Note: the PDK is modified. The flow below ran on IHP SG13G2 with a modified .lib file, in which the cells' delays, pin capacitances and power were randomly rescaled. The results are therefore not those of the original IHP SG13G2. The other PDK files (.lef, .gds, wire RC) are unchanged.

## src/rtl/x_uart_pkg.sv

```systemverilog
// Shared types and constants for the UART receive path.
// Holds the receiver state encoding and the frame data width.
package x_uart_pkg;

    typedef enum logic [2:0] {
        IDLE,
        START,
        DATA,
        STOP,
        BREAK
    } uart_rx_state_t;

    localparam int UART_DATA_BITS = 8;

endpackage

```

## src/rtl/x_sync.sv

```systemverilog
// Generic two-flop synchronizer for a single asynchronous input.
// Latency: two clocks from input change to output change.
// Backpressure: none; the output simply follows the input.
module x_sync #(
    parameter logic RST_VAL = 1'b1
) (
    input  logic clk,
    input  logic rst_n,
    input  logic din,
    output logic dout
);

    logic meta;

    always_ff @(posedge clk or negedge rst_n) begin
        if (!rst_n) begin
            meta <= RST_VAL;
            dout <= RST_VAL;
        end else begin
            meta <= din;
            dout <= meta;
        end
    end

endmodule

```

## src/rtl/x_uart_rx.sv

```systemverilog
// 8N1 LSB-first serial receiver: one-cycle o_valid per good byte, o_frame_err per bad stop.
// Latency: o_valid one clock after the mid-stop-bit sample (2 + HALF + 9*CLKS_PER_BIT + 1 from start edge).
// Backpressure: none; the consumer must accept every o_valid pulse.
module x_uart_rx
    import x_uart_pkg::*;
#(
    parameter int CLKS_PER_BIT = 868
) (
    input  logic                      i_clk,
    input  logic                      i_rst,
    input  logic                      i_rx,
    output logic                      o_valid,
    output logic [UART_DATA_BITS-1:0] o_data,
    output logic                      o_frame_err
);

    localparam int CW = (CLKS_PER_BIT > 1) ? $clog2(CLKS_PER_BIT) : 1;
    localparam int IW = $clog2(UART_DATA_BITS);
    localparam logic [CW-1:0] HALF_M1  = CW'(CLKS_PER_BIT / 2 - 1);
    localparam logic [CW-1:0] BIT_LAST = CW'(CLKS_PER_BIT - 1);
    localparam logic [IW-1:0] IDX_LAST = IW'(UART_DATA_BITS - 1);

    if (CLKS_PER_BIT < 4) begin : g_param_chk
        $error("x_uart_rx: CLKS_PER_BIT must be at least 4");
    end

    uart_rx_state_t            state;
    uart_rx_state_t            state_nxt;
    logic                      rx_s;
    logic [CW-1:0]             cnt;
    logic [IW-1:0]             idx;
    logic [UART_DATA_BITS-1:0] shreg;
    logic                      half_hit;
    logic                      bit_hit;
    logic                      good_stop;
    logic                      bad_stop;

    x_sync #(.RST_VAL(1'b1)) u_rx_sync (
        .clk   (i_clk),
        .rst_n (i_rst),
        .din   (i_rx),
        .dout  (rx_s)
    );

    always_ff @(posedge i_clk or negedge i_rst) begin
        if (!i_rst) begin
            state <= IDLE;
        end else begin
            state <= state_nxt;
        end
    end

    always_comb begin
        state_nxt = state;
        unique case (state)
            IDLE:    if (!rx_s) state_nxt = START;
            START:   if (half_hit) state_nxt = rx_s ? IDLE : DATA;
            DATA:    if (bit_hit && idx == IDX_LAST) state_nxt = STOP;
            STOP:    if (bit_hit) state_nxt = rx_s ? IDLE : BREAK;
            BREAK:   if (rx_s) state_nxt = IDLE;
            default: state_nxt = IDLE;
        endcase
    end

    always_comb begin
        half_hit  = (state == START) && (cnt == HALF_M1);
        bit_hit   = (cnt == BIT_LAST);
        good_stop = (state == STOP) && bit_hit && rx_s;
        bad_stop  = (state == STOP) && bit_hit && !rx_s;
    end

    // Timer restarts on every state change so DATA/STOP sample one full bit after the previous sample.
    always_ff @(posedge i_clk or negedge i_rst) begin
        if (!i_rst) begin
            cnt         <= '0;
            idx         <= '0;
            shreg       <= '0;
            o_valid     <= 1'b0;
            o_data      <= '0;
            o_frame_err <= 1'b0;
        end else begin
            o_valid     <= good_stop;
            o_frame_err <= bad_stop;
            if (good_stop) o_data <= shreg;

            if (state_nxt != state || bit_hit || state == IDLE || state == BREAK)
                cnt <= '0;
            else
                cnt <= cnt + CW'(1);

            if (state == START) begin
                idx <= '0;
            end else if (state == DATA && bit_hit) begin
                shreg[idx] <= rx_s;
                idx        <= idx + IW'(1);
            end
        end
    end

endmodule
```

## config.mk

```make
export PLATFORM = ihp-sg13g2
export DESIGN_NAME = x_uart_rx
export DESIGN_NICKNAME = d
export VERILOG_FILES = /design/src/rtl/x_uart_pkg.sv /design/src/rtl/x_sync.sv /design/src/rtl/x_uart_rx.sv
export SDC_FILE = /design/constraint.sdc
export NUM_CORES = 1
export LEC_CHECK = 0
export BUFFER_PORTS_ARGS = -buffer_cell sg13g2_buf_4
export CAP_MARGIN = 15
export CORE_MARGIN = 20
export CORE_UTILIZATION = 52
export CTS_CLUSTER_DIAMETER = 80
export DETAILED_ROUTE_END_ITERATION = 8
export LIB_FILES = /design/modified/sg13g2_stdcell_typ_1p20V_25C.lib
export PLACE_DENSITY = 0.76
export SLEW_MARGIN = 20
export SYNTH_ARGS = -nofsm -noshare
export SYNTH_HDL_FRONTEND = slang
export SYNTH_SLANG_ARGS = --single-unit
```

## constraint.sdc

```tcl
create_clock -name i_clk -period 0.8 [get_ports i_clk]
set_input_delay 0.16 -clock i_clk [delete_from_list [all_inputs] [get_ports i_clk]]
set_output_delay 0.16 -clock i_clk [all_outputs]
set_load 0.02 [all_outputs]
```

## ihp-sg13g2_excerpts/config.mk

```make
# Some lines of ihp-sg13g2/config.mk
# A value set with ?= is a default, which the design's own settings replace.
export DONT_USE_CELLS += \
sg13g2_lgcp_1 \
sg13g2_sighold \
sg13g2_slgcp_1 \
sg13g2_dfrbp_2
export IO_PLACER_V ?= Metal2
export IO_PLACER_H ?= Metal3
export CORE_MARGIN ?= 17.5
export PLACE_DENSITY ?= 0.65
export MIN_ROUTING_LAYER    ?= Metal2
export MAX_ROUTING_LAYER    ?= Metal5
```

## ihp-sg13g2_excerpts/tech.lef

```lef
# Some lines of ihp-sg13g2/lef/sg13g2_tech.lef
LAYER Metal2
  TYPE ROUTING ;
  DIRECTION VERTICAL ;
  PITCH 0.48 ;
  WIDTH 0.20 ;
END Metal2
LAYER Metal3
  TYPE ROUTING ;
  DIRECTION HORIZONTAL ;
  PITCH 0.42 ;
  WIDTH 0.20 ;
END Metal3
LAYER Metal4
  TYPE ROUTING ;
  DIRECTION VERTICAL ;
  PITCH 0.48 ;
  WIDTH 0.20 ;
END Metal4
LAYER Metal5
  TYPE ROUTING ;
  DIRECTION HORIZONTAL ;
  PITCH 0.42 ;
  WIDTH 0.20 ;
END Metal5
# Some lines of ihp-sg13g2/lef/sg13g2_stdcell.lef
SITE CoreSite
  CLASS CORE ;
  SIZE 0.48 BY 3.78 ;
END CoreSite
```

## ihp-sg13g2_excerpts/setRC.tcl

```tcl
# Some lines of ihp-sg13g2/setRC.tcl
# Resistance in kohm and capacitance in pF, per um of wire. Final timing uses extracted values instead.
set_layer_rc -layer Metal2 -resistance 2.53519E-03 -capacitance 1.69121E-04
set_layer_rc -layer Metal3 -resistance 1.54329E-03 -capacitance 1.82832E-04
set_layer_rc -layer Metal4 -resistance 6.31424E-04 -capacitance 1.66454E-04
set_layer_rc -layer Metal5 -resistance 6.84051E-04 -capacitance 8.57431E-05
set_wire_rc -signal -resistance 2.07259E-03 -capacitance 1.73072E-04
set_wire_rc -clock -resistance 2.48603E-03 -capacitance 1.44812E-04
```

## ihp-sg13g2_excerpts/modified/cells.lib

```liberty
/* modified .lib: these are not the original PDK's values */
/* An excerpt, not the whole library; the values are the modified ones that the flow read. It holds,
   for a selection of cell families, the type with the most total area after synthesis. Some cells
   of the worst setup path after synthesis are included. Some of that path's arcs have their delay
   table, with only the index points near the path's slews and loads. Of an arc's conditions, only
   those that set its delay on the path are kept. The other tables are samples, cut to their first
   index points. Everything else is left out. */
/* /design/modified/sg13g2_stdcell_typ_1p20V_25C.lib (modified) */
library (sg13g2_stdcell_typ_1p20V_25C) {
  delay_model : table_lookup;
  capacitive_load_unit (1,pf);
  leakage_power_unit : "1pW";
  time_unit : "1ns";
  voltage_unit : "1V";
  input_threshold_pct_fall : 50;
  input_threshold_pct_rise : 50;
  nom_voltage : 1.2;
  output_threshold_pct_fall : 50;
  output_threshold_pct_rise : 50;
  slew_lower_threshold_pct_fall : 20;
  slew_lower_threshold_pct_rise : 20;
  slew_upper_threshold_pct_fall : 80;
  slew_upper_threshold_pct_rise : 80;
  power_lut_template (POWER_7x7ds1) {
    variable_1 : input_transition_time;
    variable_2 : total_output_net_capacitance;
  }
  lu_table_template (TIMING_DELAY_7x7ds1) {
    variable_1 : input_net_transition;
    variable_2 : total_output_net_capacitance;
  }
  power_lut_template (passive_POWER_7x1ds1) {
    variable_1 : input_transition_time;
  }
  cell (sg13g2_a22oi_1) {
    area : 10.8486;
    cell_leakage_power : 54.1574;
    pin (Y) {
      direction : "output";
      function : "!((A1*A2)+(B1*B2))";
      max_capacitance : 0.3;
      timing () {
        related_pin : "A1";
        timing_sense : negative_unate;
        timing_type : combinational;
        cell_rise (TIMING_DELAY_7x7ds1) {
          index_1 ("0.0186, 0.0966, 0.174");
          index_2 ("0.001, 0.0234");
          values ( \
            "0.0513715, 0.176272", \
            "0.0779266, 0.207913", \
            "0.093718, 0.23425" \
          );
        }
      }
    }
    pin (A1) {
      direction : "input";
      capacitance : 0.00217253;
    }
    pin (A2) {
      direction : "input";
      capacitance : 0.00216698;
    }
    pin (B1) {
      direction : "input";
      capacitance : 0.00212651;
    }
    pin (B2) {
      direction : "input";
      capacitance : 0.00211077;
    }
  }
  cell (sg13g2_and2_1) {
    area : 9.072;
    cell_leakage_power : 56.4201;
    pin (X) {
      direction : "output";
      function : "(A*B)";
      max_capacitance : 0.3;
      timing () {
        related_pin : "A";
        timing_sense : positive_unate;
        timing_type : combinational;
        cell_rise (TIMING_DELAY_7x7ds1) {
          index_1 ("0.0186, 0.0966, 0.174");
          index_2 ("0.001, 0.0234, 0.039");
          values ( \
            "0.0377896, 0.0769967, 0.101907", \
            "0.0561377, 0.0958996, 0.120767", \
            "0.0681783, 0.108411, 0.133407" \
          );
        }
      }
    }
    pin (A) {
      direction : "input";
      capacitance : 0.0020849;
    }
    pin (B) {
      direction : "input";
      capacitance : 0.00207962;
    }
  }
  cell (sg13g2_buf_1) {
    area : 7.2576;
    cell_leakage_power : 51.849;
    pin (X) {
      direction : "output";
      function : "A";
      max_capacitance : 0.3;
    }
    pin (A) {
      direction : "input";
      capacitance : 0.0014712;
    }
  }
  cell (sg13g2_buf_4) {
    area : 14.5152;
    pin (X) {
      direction : "output";
      function : "A";
      max_capacitance : 1.2;
      timing () {
        related_pin : "A";
        timing_sense : positive_unate;
        timing_type : combinational;
        cell_fall (TIMING_DELAY_7x7ds1) {
          index_1 ("0.0186, 0.0966, 0.174");
          index_2 ("0.001, 0.0936");
          values ( \
            "0.0343445, 0.0696553", \
            "0.0549148, 0.0907803", \
            "0.0684888, 0.105502" \
          );
        }
      }
    }
    pin (A) {
      direction : "input";
      capacitance : 0.0024064;
    }
  }
  cell (sg13g2_dfrbpq_1) {
    area : 48.9888;
    cell_leakage_power : 204.206;
    pin (Q) {
      direction : "output";
      function : "IQ";
      max_capacitance : 0.3;
      timing () {
        related_pin : "CLK";
        timing_sense : non_unate;
        timing_type : rising_edge;
        cell_fall (TIMING_DELAY_7x7ds1) {
          index_1 ("0.0186, 0.0966");
          index_2 ("0.001, 0.0234");
          values ( \
            "0.103371, 0.140109", \
            "0.128569, 0.165392" \
          );
        }
      }
    }
    pin (CLK) {
      direction : "input";
      capacitance : 0.00240962;
      internal_power () {
        rise_power (passive_POWER_7x1ds1) {
          index_1 ("0.0186, 0.0966, 0.174");
          values ( \
            "0.0112677, 0.0108737, 0.0109006" \
          );
        }
      }
    }
    pin (D) {
      direction : "input";
      capacitance : 0.00123507;
    }
    pin (RESET_B) {
      direction : "input";
      capacitance : 0.00442539;
    }
    ff (IQ,IQN) {
      clear : "RESET_B'";
      clocked_on : "CLK";
      next_state : "D";
    }
  }
  cell (sg13g2_inv_1) {
    area : 5.4432;
    cell_leakage_power : 28.9815;
    pin (Y) {
      direction : "output";
      function : "!(A)";
      max_capacitance : 0.3;
      timing () {
        related_pin : "A";
        timing_sense : negative_unate;
        timing_type : combinational;
        cell_rise (TIMING_DELAY_7x7ds1) {
          index_1 ("0.0186, 0.0966");
          index_2 ("0.001, 0.0234");
          values ( \
            "0.0156292, 0.0645216", \
            "0.0302734, 0.096808" \
          );
        }
      }
    }
    pin (A) {
      direction : "input";
      capacitance : 0.00243733;
    }
  }
  cell (sg13g2_mux2_1) {
    area : 18.144;
    cell_leakage_power : 177.364;
    pin (X) {
      direction : "output";
      function : "(!S*A0)+(S*A1)";
      max_capacitance : 0.3;
      timing () {
        related_pin : "S";
        timing_sense : negative_unate;
        timing_type : combinational;
        when : "(A0 * !A1)";
        cell_rise (TIMING_DELAY_7x7ds1) {
          index_1 ("0.0186, 0.0966");
          index_2 ("0.001, 0.0234");
          values ( \
            "0.0959165, 0.153387", \
            "0.123556, 0.181113" \
          );
        }
      }
      internal_power () {
        related_pin : "S";
        rise_power (POWER_7x7ds1) {
          index_1 ("0.0186, 0.0966");
          index_2 ("0.001, 0.0234");
          values ( \
            "0.0104383, 0.010876", \
            "0.0103332, 0.0107487" \
          );
        }
      }
    }
    pin (A0) {
      direction : "input";
      capacitance : 0.00255811;
    }
    pin (A1) {
      direction : "input";
      capacitance : 0.00265384;
    }
    pin (S) {
      direction : "input";
      capacitance : 0.00464629;
    }
  }
  cell (sg13g2_nand2_1) {
    area : 7.2576;
    cell_leakage_power : 44.6851;
    pin (Y) {
      direction : "output";
      function : "!(A*B)";
      max_capacitance : 0.3;
    }
    pin (A) {
      direction : "input";
      capacitance : 0.00193357;
    }
    pin (B) {
      direction : "input";
      capacitance : 0.00199534;
    }
  }
  cell (sg13g2_nand2_2) {
    area : 10.8864;
    pin (Y) {
      direction : "output";
      function : "!(A*B)";
      max_capacitance : 0.6;
      timing () {
        related_pin : "A";
        timing_sense : negative_unate;
        timing_type : combinational;
        cell_fall (TIMING_DELAY_7x7ds1) {
          index_1 ("0.0966, 0.174, 0.3294");
          index_2 ("0.001, 0.0468");
          values ( \
            "0.0418512, 0.146101", \
            "0.0519951, 0.177025", \
            "0.0656485, 0.225679" \
          );
        }
      }
    }
    pin (A) {
      direction : "input";
      capacitance : 0.00374639;
    }
    pin (B) {
      direction : "input";
      capacitance : 0.0038278;
    }
  }
  cell (sg13g2_nor2_1) {
    area : 7.2576;
    cell_leakage_power : 64.6803;
    pin (Y) {
      direction : "output";
      function : "!(A+B)";
      max_capacitance : 0.3;
      internal_power () {
        related_pin : "B";
        rise_power (POWER_7x7ds1) {
          index_1 ("0.0186, 0.0966, 0.174");
          index_2 ("0.001, 0.0234");
          values ( \
            "0.00302731, 0.00359354", \
            "0.00291426, 0.00325026", \
            "0.00312309, 0.00322028" \
          );
        }
      }
    }
    pin (A) {
      direction : "input";
      capacitance : 0.00228051;
    }
    pin (B) {
      direction : "input";
      capacitance : 0.00218929;
    }
  }
  cell (sg13g2_nor4_2) {
    area : 21.7728;
    pin (Y) {
      direction : "output";
      function : "!(A+B+C+D)";
      max_capacitance : 0.6;
      timing () {
        related_pin : "C";
        timing_sense : negative_unate;
        timing_type : combinational;
        cell_rise (TIMING_DELAY_7x7ds1) {
          index_1 ("0.0186, 0.0966");
          index_2 ("0.001, 0.0468, 0.078");
          values ( \
            "0.0503193, 0.201578, 0.303021", \
            "0.0633408, 0.215946, 0.317696" \
          );
        }
      }
    }
    pin (A) {
      direction : "input";
      capacitance : 0.00431916;
    }
    pin (B) {
      direction : "input";
      capacitance : 0.00428787;
    }
    pin (C) {
      direction : "input";
      capacitance : 0.00425404;
    }
    pin (D) {
      direction : "input";
      capacitance : 0.00415048;
    }
  }
  cell (sg13g2_o21ai_1) {
    area : 9.072;
    cell_leakage_power : 94.98;
    pin (Y) {
      direction : "output";
      function : "!((A1+A2)*B1)";
      max_capacitance : 0.3;
      timing () {
        related_pin : "A1";
        timing_sense : negative_unate;
        timing_type : combinational;
        cell_rise (TIMING_DELAY_7x7ds1) {
          index_1 ("0.0186, 0.0966, 0.174");
          index_2 ("0.001, 0.0234");
          values ( \
            "0.0487943, 0.163248", \
            "0.0696043, 0.186903", \
            "0.0831353, 0.207148" \
          );
        }
      }
    }
    pin (A1) {
      direction : "input";
      capacitance : 0.00232637;
    }
    pin (A2) {
      direction : "input";
      capacitance : 0.00230501;
    }
    pin (B1) {
      direction : "input";
      capacitance : 0.00221464;
    }
  }
  cell (sg13g2_or3_1) {
    area : 12.7008;
    cell_leakage_power : 49.9884;
    pin (X) {
      direction : "output";
      function : "(A+B+C)";
      max_capacitance : 0.3;
      timing () {
        related_pin : "B";
        timing_sense : positive_unate;
        timing_type : combinational;
        cell_fall (TIMING_DELAY_7x7ds1) {
          index_1 ("0.0186, 0.0966, 0.174");
          index_2 ("0.001, 0.0234");
          values ( \
            "0.130669, 0.207156", \
            "0.159397, 0.236158", \
            "0.180712, 0.259086" \
          );
        }
      }
    }
    pin (A) {
      direction : "input";
      capacitance : 0.00181596;
    }
    pin (B) {
      direction : "input";
      capacitance : 0.00176934;
    }
    pin (C) {
      direction : "input";
      capacitance : 0.00168216;
    }
  }
  cell (sg13g2_xnor2_1) {
    area : 14.5152;
    cell_leakage_power : 70.1161;
    pin (Y) {
      direction : "output";
      function : "!(A^B)";
      max_capacitance : 0.3;
      timing () {
        related_pin : "A";
        timing_sense : non_unate;
        timing_type : combinational;
        cell_rise (TIMING_DELAY_7x7ds1) {
          index_1 ("0.0186, 0.0966");
          index_2 ("0.001, 0.0234");
          values ( \
            "0.0288299, 0.0987999", \
            "0.043427, 0.115849" \
          );
        }
      }
    }
    pin (A) {
      direction : "input";
      capacitance : 0.00489096;
    }
    pin (B) {
      direction : "input";
      capacitance : 0.00442683;
    }
  }
}
```

(results with the modified .lib)
## After elaboration in Yosys (flattened, before gate mapping)

Cells that the tools add are included.

| word-level totals | value |
|---|---|
| bits in latches | 0 |
| flip-flop bits (word level) | 36 |
| input bits | 3 |
| word-level logic and storage cells | 50 |
| memories | 0 |
| memory bits (read-only) | 0 |
| RAM bits | 0 |
| output and inout port bits | 10 |

| operators by class | value |
|---|---|
| mux-type cells | 14 |
| reductions and logical operators | 14 |
| divide/modulo/power cells | 0 |
| eq/ne operators | 8 |
| add/sub/neg operators | 2 |
| multiply operators | 0 |
| shift-type cells | 0 |
| magnitude comparators | 2 |
| bitwise logic cells | 1 |

Operators with widths:

| cell | number |
|---|---|
| $mux 3 | 8 |
| $pmux 3 s5 | 1 |
| $add 10x1->10 const B | 1 |
| $eq 10x10->1 const B | 1 |
| $eq 10x9->1 const B | 1 |
| $mux 10 | 1 |
| $bwmux 8 | 1 |
| $logic_and 1x1->1 | 7 |
| $eq 3x2->1 const B | 2 |
| $eq 3x3->1 const B | 2 |
| $lt 3x4->1 const B | 1 |
| $add 3x1->3 const B | 1 |
| $demux 1 s3 | 1 |
| $eq 3x1->1 const B | 1 |
| $ge 3x1->1 const B | 1 |
| $logic_not 3->1 | 1 |
| $logic_or 1x1->1 | 3 |
| $ne 3x3->1 | 1 |
| $mux 2 | 1 |
| $reduce_and 2->1 | 1 |
| $reduce_bool 2->1 | 1 |
| $logic_not 1->1 | 1 |
| $mux 1 | 1 |
| $not 1->1 | 1 |

## Depth between registers and ports, before layout

| depth | value |
|---|---|
| depth after elaboration | 9 |
| depth in mapped cells | 6 |
| mapped depth without buffers | 5 |

## Hierarchy

From an unflattened synthesis, not the netlist that was laid out.

| second synthesis, totals | value |
|---|---|
| cells, all modules | 170 |
| area total of the unflattened synthesis | 3,247.8 µm² |

Modules (own cells, without submodules):

| module | instances | seq. area each (µm²) | area an instance (µm²) | cells an instance |
|---|---|---|---|---|
| x_uart_rx | 1 | 1,665.6 | 3,128.0 | 166 |
| x_sync | 1 | 98.0 | 119.8 | 4 |

## Worst setup path before layout

No wires, ideal clock.

| path | value |
|---|---|
| path type | reg2reg |
| from | register cnt[2] |
| to | register o_data[0] |
| stages on the path, launching flop included | 7 |
| path buffers | 1 |
| clock period less this slack | 740 ps |
| slack | 60 ps |
| arrival | 662 ps |
| required time | 722 ps |
| setup time | 78 ps |
| cells stage by stage | dfrbpq_1 > nand2b_1 > nor4_2 > nand2_2 > or3_1 > buf_4 > mux2_1 |

| on the way | value |
|---|---|
| word-level cells in the longest chain between the ends | 3 |

Ends and longest elaborated chain:

| item | line | source |
|---|---|---|
| start, declared | x_uart_rx.sv:30 | `logic [CW-1:0] cnt;` |
| start signal, assigned | x_uart_rx.sv:89 | `cnt <= cnt + CW'(1);` |
| $eq 10x10->1 | x_uart_rx.sv:67 | `bit_hit = (cnt == BIT_LAST);` |
| $logic_and 1x1->1 (2 in a row) | x_uart_rx.sv:68 | `good_stop = (state == STOP) && bit_hit && rx_s;` |
| end signal, assigned | x_uart_rx.sv:84 | `if (good_stop) o_data <= shreg;` |
| end, declared | x_uart_rx.sv:13 | `output logic [UART_DATA_BITS-1:0] o_data,` |

Every way passes these cells.
A chain may end at the register's enable or synchronous reset.

## Worst setup path in the final report

| path | value |
|---|---|
| from | register cnt[2] |
| to | register o_data[6] |

Same word-level chain as after synthesis.

## Cells and area after synthesis, for the excerpt's cell types

Instances and area:

| cell | number | area (µm²) |
|---|---|---|
| dfrbpq_1 | 36 | 1,763.6 |
| mux2_1 | 16 | 290.3 |
| nor2_1 | 19 | 137.9 |
| xnor2_1 | 6 | 87.1 |
| nand2_1 | 9 | 65.3 |
| inv_1 | 9 | 49.0 |
| o21ai_1 | 5 | 45.4 |
| and2_1 | 3 | 27.2 |
| buf_1 | 3 | 21.8 |
| nor4_2 | 1 | 21.8 |
| a22oi_1 | 2 | 21.7 |
| buf_4 | 1 | 14.5 |
| or3_1 | 1 | 12.7 |
| nand2_2 | 1 | 10.9 |
| other types (14) | 38 | 401.0 |
| all cells | 150 | 2,970.1 |

## Cell delays on the worst setup path before layout

No wires, ideal clock.

| start of the path | value |
|---|---|
| path type | reg2reg |
| launch clock arrival | 0.0000 ns |

Arc by arc:

| cell | timing arc | transitions | slew at the input (ns) | load capacitance (pF) | arc delay (ns) |
|---|---|---|---|---|---|
| dfrbpq_1 | CLK to Q | rise to fall | 0.0000 | 0.0103 | 0.1126 |
| nand2b_1 | A_N to Y | fall to fall | 0.0276 | 0.0064 | 0.0772 |
| nor4_2 | C to Y | fall to rise | 0.0453 | 0.0142 | 0.0986 |
| nand2_2 | A to Y | rise to fall | 0.0994 | 0.0144 | 0.0729 |
| or3_1 | B to X | fall to fall | 0.0576 | 0.0023 | 0.1495 |
| buf_4 | A to X | fall to fall | 0.0332 | 0.0392 | 0.0528 |
| mux2_1 | S to X | fall to rise | 0.0245 | 0.0012 | 0.0986 |

| at the end point | value |
|---|---|
| arrival | 0.6621 ns |
| required time | 0.7219 ns |
| slack | 0.0598 ns |

(results with the modified .lib)
==> results.tsv <==
metric	value	unit
run status	complete, no violations	
mux cell area share after synthesis	9.774	%
Relative slew margins	95.73	%
I/O pins	13	
number of antenna-violating nets in the routed design	0	
Max FO, Critical Path	8	
initial antenna violation count	0	
clock skew	1.624	ps
ratio of final minimum period to clock period	91.67	%
most common cell in the synthesized netlist	dfrbpq_1	
Seq/Total Area, Yosys	59.38	%
Die H	115.6	microns
Worst EP arrival	760	ps
syn_nets	153	
Netlist cell types	28	
dpl hpwl	3.316	mm
Most used DFF post-synth	dfrbpq_1	
share of cells above drive strength 1	18.09	%
design area	3438	sq um
Max clock buf depth	2	
worst-path cell chain	nand2b_1 -> nor4_2 -> nand2_2 -> or3_1 -> buf_2 -> mux2_1	
Overflow after GRT	0	
fin. max-slew vios	0	
post-route minimum period	733.4	ps
Cell Area, Synth	2970	sq um
yosys warns	1	
Die Area	13360	sq um
XOR/XNOR Fraction of Synth Area	4.398	%
Fill cells	263	
largest net degree at the start of global routing	9	
WHS Path Cells	2	
measured slew at the worst slew-check pin	107.1	ps
Gate power share	6.1	%
Worst-path clk slew	20	ps
area leader, netlist	dfrbpq_1	
Die W	115.6	microns
max cap viols	0	
CP max-delay cell	or3_1	
Post-Syn Instances	150	
P_sw	529.0	uW
PortBufs	12	
Layout area overhead	15.76	%
Power Density	1151	nW/um^2
TritonCTS Buffers	9	
largest family of logic cells by synthesized area	simple AND/OR/NAND/NOR gates	
final setup fails	0	
simple-gate area share of the yosys netlist	20.28	%
Post-CTS Setup Inserts	0	
syn_area_per_cell	19.80	sq um
register bit total from synthesis	36	
Tot GR Track Use	4.842	%
Vias/cell	6.096	
antenna cells	0	
compound-gate portion of the synthesized area	3.296	%
switching share of power	13.37	%
Root Driver	buf_4	
cell leakage power	90.63	nW
Crit Path Class	reg -> reg	
share of power burned in registers	68.9	%
via count	1146	
P_int	3.428	mW
drc violations	0	
Final WS setup	66.64	ps
placed inst area	3231	sq um
Worst VDD drop	6.422	mV
tap cells	0	
reg2reg path depth	6	
area share of the largest cell type after synthesis	59.38	%
drt pass-1 iters	4	
first-pass GRT wire length	7.236	mm
Hold Path Class	in -> reg	
Initial Util	54.88	%
cell row count	19	
Startpoint Class	flop	
Total Wirelength	4.276	mm
dpl ws	18.72	ps
# nets final	189	
setup TNS	0	ps
endpoint class of the critical path	flop	
max-fanout violation count	0	
CTS tree	built	
Post-synth top cells	dfrbpq_1, nor2_1, mux2_1, inv_1, nand2_1	
vias in the first global route	1176	
Final Hold Fails	0	
Clk pwr share	25.0	%
CP peak stage delay	150	ps
fmax	1364	MHz
clk sinks	36	
WL/cell	22.74	microns
top area cells in the synthesized netlist	dfrbpq_1, mux2_1, nor2_1	
Worst-Skew Late Latency	110	ps
Iteration-0 DRC Markers	65	
Core Box Area	5412	sq um
Worst Path Required	830	ps
gp weighted congestion	0.4858	
RSZ-0062 raised after global routing	no	
CTS H-tree lvls	3	
## stage by stage
stage / hold WS [ps] / instances / util, % / power [mW]
2_1_floorplan: 121.5 / 150 / - / 2.894
3_3_place_gp: 122.2 / 175 / 59.71 / 2.960
3_5_place_dp: 122.6 / 175 / 59.71 / 2.972
4_1_cts: 119.0 / 188 / 63.19 / 3.973
5_1_grt: 112.6 / 188 / 63.53 / 4.084
6_report: 125.0 / 188 / 63.53 / 3.957
## path summary, 6_finish.rpt
check                                         start                        to  slack [ps]
setup / recovery                   cnt[2]$_DFF_PN0_     o_data[6]$_DFFE_PN0P_          70
hold / removal                                 i_rx  u_rx_sync.meta$_DFF_PN1_         130
setup reg to reg                   cnt[2]$_DFF_PN0_     o_data[6]$_DFFE_PN0P_          70
hold reg to reg            u_rx_sync.meta$_DFF_PN1_  u_rx_sync.dout$_DFF_PN1_         130
max in group asynchronous                     i_rst      shreg[7]$_DFFE_PN0P_         430
min in group asynchronous                     i_rst     o_frame_err$_DFF_PN0_         170
## cell type report
type                       instances  area (sq um)  share of cell area [%]
sequential                        36          1765                   51.35
multi-input combinational        101          1132                   32.93
timing repair buffer              29         303.0                   8.813
clock buffer                      13         188.7                   5.488
inverter                           9         48.99                   1.425
## cells by family (layout without fill, tap and decap cells)
family	Yosys count	after routing
compound gates	10	10
buf+inv	13	51
simple gates	66	66
mux	16	16
xor+xnor	9	9
flops	36	36
## power groups by stage
stage | registers [mW] | clock network (mW) | logic, mW
2_1_floorplan | 2.71 | 0 | 0.180
3_3_place_gp | 2.73 | 0 | 0.229
3_5_place_dp | 2.74 | 0 | 0.233
4_1_cts | 2.72 | 1.01 | 0.238
5_1_grt | 2.74 | 1.08 | 0.268
6_report | 2.73 | 0.991 | 0.240
## registers in the layout, summed over array words and instances, names as in the netlist
name            flops
shreg               8
cnt                10
idx                 3
o_data              8
u_rx_sync.dout      1
state               3
o_valid             1
o_frame_err         1
u_rx_sync.meta      1
## per-layer routing
layer	up-vias	global-route usage, %	wire, microns
Metal3	20	7.349	1763
Metal5	-	0	0
Metal4	0	0	65
Metal1	616	-	-
Metal2	510	12.71	2447
## timing repair
| item | 4_1_cts | 5_1_grt |
|---|---|---|
| hold endpoints to repair | 0 | 0 |
| hold buffers | 0 | 0 |
| gates resized for setup | 0 | 6 |
| setup endpoints to repair | 0 | 12 |
## layout by cell type, fill, tap and decap left out
cell type / n
a21o_1: 1
a21oi_1: 2
a22oi_1: 2
and2_1: 3
and3_1: 1
and4_1: 1
buf_1: 14
buf_2: 3
buf_4: 25
dfrbpq_1: 35
dfrbpq_2: 1
inv_1: 9
mux2_1: 16
nand2_1: 8
nand2_2: 2
nand2b_1: 5
nand3_1: 6
nand3b_1: 2
nand4_1: 5
nor2_1: 19
nor2b_1: 1
nor3_1: 6
nor3_2: 2
nor4_1: 2
nor4_2: 1
o21ai_1: 5
or2_1: 1
or3_1: 1
xnor2_1: 6
xor2_1: 3
## worst max-delay path: cells and delay by family (launching register included)
kind | cells | cell delay [ps]
AND/OR/NAND/NOR | 4 | 340
buffers and inverters | 1 | 70
flip-flops | 1 | 130
multiplexers | 1 | 110
(Power assumes the default switching activity.)
